## src/rtl/adj_aggregator_pkg.sv

```systemverilog
// Shared definitions for the adjacency aggregation stage: FSM state
// encoding, default matrix dimensions and the row type used for one
// FM x WM row.
package adj_aggregator_pkg;

    localparam int DEF_FEATURE_ROWS    = 6;
    localparam int DEF_WEIGHT_COLS     = 3;
    localparam int DEF_DOT_PROD_WIDTH  = 16;
    localparam int DEF_COO_NUM_OF_COLS = 6;

    // ARGMAX is only entered when the argmax option is compiled in.
    typedef enum logic [2:0] {
        S_IDLE,
        S_INIT,
        S_FETCH,
        S_ACC,
        S_ARGMAX,
        S_DONE
    } state_t;

    // One matrix row at the default dimensions: WEIGHT_COLS elements.
    typedef logic [DEF_WEIGHT_COLS-1:0][DEF_DOT_PROD_WIDTH-1:0] row_t;

endpackage

```

## src/rtl/adj_aggregator_row_adder.sv

```systemverilog
// Row adder: element-wise unsigned sum of two matrix rows. Each column
// wraps modulo 2^WIDTH; there is no carry between columns.
module adj_aggregator_row_adder
    import adj_aggregator_pkg::*;
#(
    parameter int COLS  = DEF_WEIGHT_COLS,
    parameter int WIDTH = DEF_DOT_PROD_WIDTH
) (
    input  logic [COLS*WIDTH-1:0] i_a,
    input  logic [COLS*WIDTH-1:0] i_b,
    output logic [COLS*WIDTH-1:0] o_sum
);

    genvar gi;
    generate
        for (gi = 0; gi < COLS; gi++) begin : g_col
            assign o_sum[gi*WIDTH +: WIDTH] = i_a[gi*WIDTH +: WIDTH] + i_b[gi*WIDTH +: WIDTH];
        end
    endgenerate

endmodule

```

## src/rtl/adj_aggregator.sv

```systemverilog
// Adjacency aggregator. Walks the COO edge list (one edge per FETCH/ACC
// pair) and accumulates neighbour rows of the FM x WM matrix into the
// output row buffer, starting from the self-loop copy made in INIT.
// Optional feature macro: AGG_ARGMAX_EN adds the ARGMAX state and the
// per-row class index output o_max_addr.
module adj_aggregator
    import adj_aggregator_pkg::*;
#(
    parameter int FEATURE_ROWS    = DEF_FEATURE_ROWS,
    parameter int WEIGHT_COLS     = DEF_WEIGHT_COLS,
    parameter int DOT_PROD_WIDTH  = DEF_DOT_PROD_WIDTH,
    parameter int COO_NUM_OF_COLS = DEF_COO_NUM_OF_COLS,
    parameter int FEATURE_WIDTH   = $clog2(FEATURE_ROWS),
    parameter int COO_ADDR_WIDTH  = $clog2(COO_NUM_OF_COLS)
`ifdef AGG_ARGMAX_EN
    ,
    parameter int WEIGHT_WIDTH    = $clog2(WEIGHT_COLS)
`endif
) (
    input  logic                                               i_clk,
    input  logic                                               i_rst,
    input  logic                                               i_start,
    input  logic [FEATURE_ROWS*WEIGHT_COLS*DOT_PROD_WIDTH-1:0] i_fm_wm,
    output logic [COO_ADDR_WIDTH-1:0]                          o_coo_address,
    input  logic [2*FEATURE_WIDTH-1:0]                         i_coo,
    output logic [FEATURE_ROWS*WEIGHT_COLS*DOT_PROD_WIDTH-1:0] o_fm_wm_adj,
    output logic                                               o_busy,
    output logic                                               o_done
`ifdef AGG_ARGMAX_EN
    ,
    output logic [FEATURE_ROWS*WEIGHT_WIDTH-1:0]               o_max_addr
`endif
);

    typedef logic [WEIGHT_COLS-1:0][DOT_PROD_WIDTH-1:0] agg_row_t;

    state_t                                r_state;
    agg_row_t [FEATURE_ROWS-1:0]           r_adj;
    logic [COO_ADDR_WIDTH-1:0]             r_edge;
    logic                                  r_busy;
    logic                                  r_done;

    agg_row_t [FEATURE_ROWS-1:0]           w_fm;
    logic [FEATURE_WIDTH-1:0]              w_src;
    logic [FEATURE_WIDTH-1:0]              w_dst;
    logic                                  w_edge_ok;
    logic                                  w_last;
    agg_row_t                              w_adj_src;
    agg_row_t                              w_adj_dst;
    agg_row_t                              w_fm_src;
    agg_row_t                              w_fm_dst;
    agg_row_t                              w_src_sum;
    agg_row_t                              w_dst_sum;

    assign w_fm  = i_fm_wm;
    assign w_src = i_coo[2*FEATURE_WIDTH-1:FEATURE_WIDTH];
    assign w_dst = i_coo[FEATURE_WIDTH-1:0];

    // An edge touching a node outside the matrix is dropped entirely.
    assign w_edge_ok = (32'(w_src) < FEATURE_ROWS) && (32'(w_dst) < FEATURE_ROWS);
    assign w_last    = (r_edge == COO_ADDR_WIDTH'(COO_NUM_OF_COLS - 1));

    // Row selection for both edge endpoints; out-of-range indices select zero rows.
    always_comb begin
        w_adj_src = '0;
        w_adj_dst = '0;
        w_fm_src  = '0;
        w_fm_dst  = '0;
        for (int r = 0; r < FEATURE_ROWS; r++) begin
            if (FEATURE_WIDTH'(r) == w_src) begin
                w_adj_src = r_adj[r];
                w_fm_src  = w_fm[r];
            end
            if (FEATURE_WIDTH'(r) == w_dst) begin
                w_adj_dst = r_adj[r];
                w_fm_dst  = w_fm[r];
            end
        end
    end

    // dst row gathers the src feature row, src row gathers the dst feature row.
    adj_aggregator_row_adder #(
        .COLS  (WEIGHT_COLS),
        .WIDTH (DOT_PROD_WIDTH)
    ) u_dst_add (
        .i_a   (w_adj_dst),
        .i_b   (w_fm_src),
        .o_sum (w_dst_sum)
    );

    adj_aggregator_row_adder #(
        .COLS  (WEIGHT_COLS),
        .WIDTH (DOT_PROD_WIDTH)
    ) u_src_add (
        .i_a   (w_adj_src),
        .i_b   (w_fm_dst),
        .o_sum (w_src_sum)
    );

`ifdef AGG_ARGMAX_EN
    logic [FEATURE_ROWS-1:0][WEIGHT_WIDTH-1:0] r_max;
    logic [FEATURE_ROWS-1:0][WEIGHT_WIDTH-1:0] w_argmax;

    genvar gi;
    generate
        for (gi = 0; gi < FEATURE_ROWS; gi++) begin : g_argmax
            logic [DOT_PROD_WIDTH-1:0] w_best;
            // Strict greater-than keeps the lowest column index on ties.
            always_comb begin
                w_best       = r_adj[gi][0];
                w_argmax[gi] = '0;
                for (int c = 1; c < WEIGHT_COLS; c++) begin
                    if (r_adj[gi][c] > w_best) begin
                        w_best       = r_adj[gi][c];
                        w_argmax[gi] = WEIGHT_WIDTH'(c);
                    end
                end
            end
        end
    endgenerate

    assign o_max_addr = r_max;
`endif

    // Control FSM with registered status outputs and the accumulation buffer.
    always_ff @(posedge i_clk or posedge i_rst) begin
        if (i_rst) begin
            r_state <= S_IDLE;
            r_adj   <= '0;
            r_edge  <= '0;
            r_busy  <= 1'b0;
            r_done  <= 1'b0;
`ifdef AGG_ARGMAX_EN
            r_max   <= '0;
`endif
        end else begin
            case (r_state)
                S_IDLE: begin
                    if (i_start) begin
                        r_state <= S_INIT;
                        r_busy  <= 1'b1;
                        r_done  <= 1'b0;
                    end
                end
                S_INIT: begin
                    r_adj   <= w_fm;
                    r_edge  <= '0;
                    r_state <= S_FETCH;
                end
                S_FETCH: begin
                    r_state <= S_ACC;
                end
                S_ACC: begin
                    if (w_edge_ok) begin
                        for (int r = 0; r < FEATURE_ROWS; r++) begin
                            // A self-loop hits the dst branch only, so it is added once.
                            if (FEATURE_WIDTH'(r) == w_dst) begin
                                r_adj[r] <= w_dst_sum;
                            end else if (FEATURE_WIDTH'(r) == w_src) begin
                                r_adj[r] <= w_src_sum;
                            end
                        end
                    end
                    if (w_last) begin
`ifdef AGG_ARGMAX_EN
                        r_state <= S_ARGMAX;
`else
                        r_state <= S_DONE;
                        r_busy  <= 1'b0;
                        r_done  <= 1'b1;
`endif
                    end else begin
                        r_edge  <= r_edge + 1'b1;
                        r_state <= S_FETCH;
                    end
                end
`ifdef AGG_ARGMAX_EN
                S_ARGMAX: begin
                    r_max   <= w_argmax;
                    r_state <= S_DONE;
                    r_busy  <= 1'b0;
                    r_done  <= 1'b1;
                end
`endif
                S_DONE: begin
                    if (i_start) begin
                        r_state <= S_INIT;
                        r_busy  <= 1'b1;
                        r_done  <= 1'b0;
                    end
                end
                default: begin
                    r_state <= S_IDLE;
                    r_busy  <= 1'b0;
                    r_done  <= 1'b0;
                end
            endcase
        end
    end

    assign o_coo_address = r_edge;
    assign o_fm_wm_adj   = r_adj;
    assign o_busy        = r_busy;
    assign o_done        = r_done;

endmodule

```

## config.mk

```make
export PLATFORM = asap7
export DESIGN_NAME = adj_aggregator
export DESIGN_NICKNAME = d
export VERILOG_FILES = /design/src/rtl/adj_aggregator_pkg.sv /design/src/rtl/adj_aggregator_row_adder.sv /design/src/rtl/adj_aggregator.sv
export SDC_FILE = /design/constraint.sdc
export NUM_CORES = 2
export LEC_CHECK = 0
export BUFFER_PORTS_ARGS = -buffer_cell BUFx2_ASAP7_75t_R
export CAP_MARGIN = 20
export CORE_ASPECT_RATIO = 2
export CORE_MARGIN = 2.5
export CORE_UTILIZATION = 47
export CORNER = WC
export CTS_BUF_LIST = BUFx8_ASAP7_75t_R
export CTS_CLUSTER_DIAMETER = 25
export DETAILED_ROUTE_END_ITERATION = 6
export PLACE_DENSITY = 0.68
export RECOVER_POWER = 100
export SKIP_LAST_GASP = 1
export SYNTH_ARGS = -nofsm -noshare
export SYNTH_HDL_FRONTEND = slang
export SYNTH_HIERARCHICAL = 1
export SYNTH_MINIMUM_KEEP_SIZE = 0
export SYNTH_SLANG_ARGS = --single-unit
```

## constraint.sdc

```tcl
# times in ps, capacitances in fF
create_clock -name i_clk -period 3210 [get_ports i_clk]
set_input_delay 160.5 -clock i_clk [delete_from_list [all_inputs] [get_ports i_clk]]
set_output_delay 160.5 -clock i_clk [all_outputs]
set_load 3 [all_outputs]
```

==> metrics.md <==
| Metric | Value |
|---|---|
| Sw power | 0.000387 W |
| CP most frequent cell | AO221x1 |
| WL per Instance | 4.29 um |
| CP required | 3327 ps |
| Relative slew margins | -99.5% |
| Clk root buf | BUFx8 |
| PostCTS Resize Cnt | 0 |
| Post-Layout Cell Count | 4,510 |
| Critical R2R Capture | o_fm_wm_adj[120] |
| Final setup viols | 0 |
| Failing checks | max-slew violations |
| Die height | 48.7 um |
| Yosys reg bits | 296 |
| Worst EP arrival | 1690 ps |
| Startpoint Class | input port |
| Power Density | 1750 nW/um^2 |
| Post-CTS Setup Bufs | 0 |
| CTS tree | done |
| Hold Crit Depth | 1 |
| Max Cap Violations | 0 |
| Row cnt | 161 |
| Avg Inst Size Synth | 0.129 um^2 |
| Initial drt markers | 1,966 |
| Yosys warning count | 34 |
| WP buf/inv | 4 |
| First-pass iteration count of the detailed router | 6 |
| Synth async-reset ratio | 100% |
| Sequential power share | 20.4% |
| Layout Nets | 4,462 |
| Primary FF master, synth | DFFASRHQNx1 |
| Post-synthesis sequential area ratio | 25.0% |
| CP cell instances | BUFx2, INVx1, AND3x1, BUFx2, AO32x1, AO221x1, AO221x1, FAx1, INVx1, OA221x2, AO22x1, AO21x1, AO21x1, XNOR2x2, AND2x2, AO221x1, OA211x2, AO21x2 |
| Setup_tns | 0 ps |
| Hold violation count in the final report | 0 |
| Worst path slowest cell | AND3x1 |
| Routed Antenna Nets | 0 |
| Antenna cells | 0 |
| Reg2Reg Setup Slack | 2277 ps |
| Mapped Area | 449 um^2 |
| Largest net degree at the start of global routing | 119 |
| Critical path class | input port to flop |
| Share of cells above drive strength 1 | 42.5% |
| Internal | 0.000494 W |
| Post-Route WL | 19,300 um |
| Lkg Pwr | 4790 nW |
| Logic pwr share | 71.1% |
| Layout fillers | 5,213 |
| Library cells used by synthesis | 44 |
| Family with the most delay on the worst path | buffers and inverters |
| Clock slew at reported path FFs | 24 ps |
| CP endpoint kind | flop |
| # DRC | 0 |
| GP Congestion | 0.635 |
| Tcrit/Tclk final | 49.0% |
| CTS buffer count | 37 |
| Worst Tran Pin Value | 638 ps |
| WL M3 | 9010 um |
| Via/cell ratio | 10.1 |
| Setup Skew | 9.66 ps |
| Cts hold-fix bufs | 0 |
| Final HPWL DP | 13,300 um |
| Vias in the first global route | 38,247 |
| R2R cell count | 7 |
| Achievable Freq | 636 MHz |
| IO Count | 590 |
| Initial Util | 47.4% |
| Worst r2r src | r_state[1] |
| WHS Endpoint | o_coo_address[2] |
| M4 WL | 3780 um |
| Die ar. | 1310 um^2 |
| Sw Ratio | 43.6% |
| Clock share of power | 8.5% |
| First-pass GRT wire length | 26,100 um |
| GRT Util Overall | 16.5% |
| Syn Inst Count | 3,489 |
| # port buffers | 589 |
| RSZ-0062 raised after global routing | no |
| Worst Path Max Fanout | 54 |
| Remaining global-route overflow | 0 |
| CTS HTree Levels | 2 |
| CTS max path bufs | 3 |
| Fin crit period | 1572 ps |
| Post-Route Utilization | 53.4% |
| Placed Cells | 4,442 |
| WL M2 | 5180 um |
| Die Width | 26.9 um |
| HP Class | flop to flop |
| Area delta synth->final | 12.6% |
| Max-slew violations | 386 |
| Outcome | finished, violations left |
| CTS sink count | 296 |
| HP Start | o_coo_address[1] |
| Clock latency on the worst-skew pair | 130 ps |
| Vias | 45,696 |
| Slowest stage delay, CP | 338 ps |
| CORE AREA | 946 um^2 |
| VDD IR max | 843 uV |
## routing by layer
metal	vias to the layer above	track usage (%)	share of wire, %
M7	-	0	0
M6	0	0	0.18
M5	46	6.31	6.9
M4	1138	9.18	20
M3	5957	33.8	47
M2	24258	31.7	27
M1	14297	-	-
## synth_stat cells (58+ instances only)
master       number  area share (%)
AO21x1          375             7.3
AO221x1         488              16
AO32x1           98             2.5
MAJx2            70             2.0
NOR2x1          162             3.2
AO22x1          107             3.1
DFFASRHQNx1     296              25
AND2x2          293             5.7
XOR2x2          110             3.9
OA22x2          152             4.9
OA211x2          68             1.8
INVx1           327             3.2
OA21x2          203             4.6
BUFx2           307             5.0
XNOR2x2          58             2.1
NAND2x1         118             2.3
## power groups by stage
stage / Combinational, W / Clock, W / Sequential (W)
6_report: 0.000629 / 0.0000756 / 0.000181
3_5_place_dp: 0.000618 / 0 / 0.000182
5_1_grt: 0.000648 / 0.0000789 / 0.000183
3_3_place_gp: 0.000616 / 0 / 0.000181
4_1_cts: 0.000620 / 0.0000756 / 0.000180
2_1_floorplan: 0.000499 / 0 / 0.000178
## worst max-delay path by stage
stage	start	slack, ps	end	cells past startpoint
3_3_place_gp	i_coo[0]	1947	o_fm_wm_adj[94]	18
4_1_cts	i_coo[0]	2073	o_fm_wm_adj[94]	18
2_1_floorplan	i_rst	1607	o_busy	1
6_report	i_coo[0]	1638	o_fm_wm_adj[94]	18
3_5_place_dp	i_coo[0]	1934	o_fm_wm_adj[94]	18
5_1_grt	i_coo[0]	1655	o_fm_wm_adj[94]	18
## registers in the layout, summed over array words and instances (netlist names)
register,count
o_busy,1
o_coo_address,3
o_done,1
o_fm_wm_adj,288
r_state,3
## metrics by stage
step | setup slack, ps | total power (W) | instance area, um^2 | hold slack [ps]
2_1_floorplan | 1607 | 0.000677 | 462 | 87.8
3_3_place_gp | 1947 | 0.000798 | 497 | 91.5
3_5_place_dp | 1934 | 0.000800 | 497 | 91.7
4_1_cts | 2073 | 0.000876 | 506 | 59.4
5_1_grt | 1655 | 0.000910 | 506 | 82.3
6_report | 1638 | 0.000886 | 506 | 92.2
## cells by family (layout without fill, tap and decap cells)
group	after synthesis	count (layout)	synth area share (%)
buffers and inverters	657	1061	8.75
AND/OR/NAND/NOR	676	676	13.3
other	1	296	0.00975
adder cells (fa/ha/maj)	76	76	2.32
XOR/XNOR	174	174	6.24
AO/OA/AOI/OAI	1609	1609	44.4
flip-flops	296	296	25.0
## final cells by class
class                      count  area, um^2  share of cell area (%)
multi-input combinational   2535         297                    58.8
sequential                   296         112                    22.2
timing repair buffer         663        49.9                    9.88
inverter                     330        14.5                    2.87
tie                          296        12.9                    2.56
tap                          322        9.39                    1.86
clock buffer                  48        8.40                    1.66
clock inverter                20       0.977                   0.193
## cells in the final DEF (no fill, tap or decap), types with 58 or more instances in the layout
| master | count |
|---|---|
| BUFx2 | 622 |
| AO221x1 | 488 |
| AO21x1 | 375 |
| INVx1 | 341 |
| DFFASRHQNx1 | 296 |
| TIEHIx1 | 296 |
| AND2x2 | 293 |
| OA21x2 | 203 |
| NOR2x1 | 162 |
| OA22x2 | 152 |
| NAND2x1 | 118 |
| XOR2x2 | 110 |
| AO22x1 | 107 |
| AO32x1 | 98 |
| MAJx2 | 70 |
| OA211x2 | 68 |
| XNOR2x2 | 58 |
No activity file was read; power rests on OpenSTA's default activity.
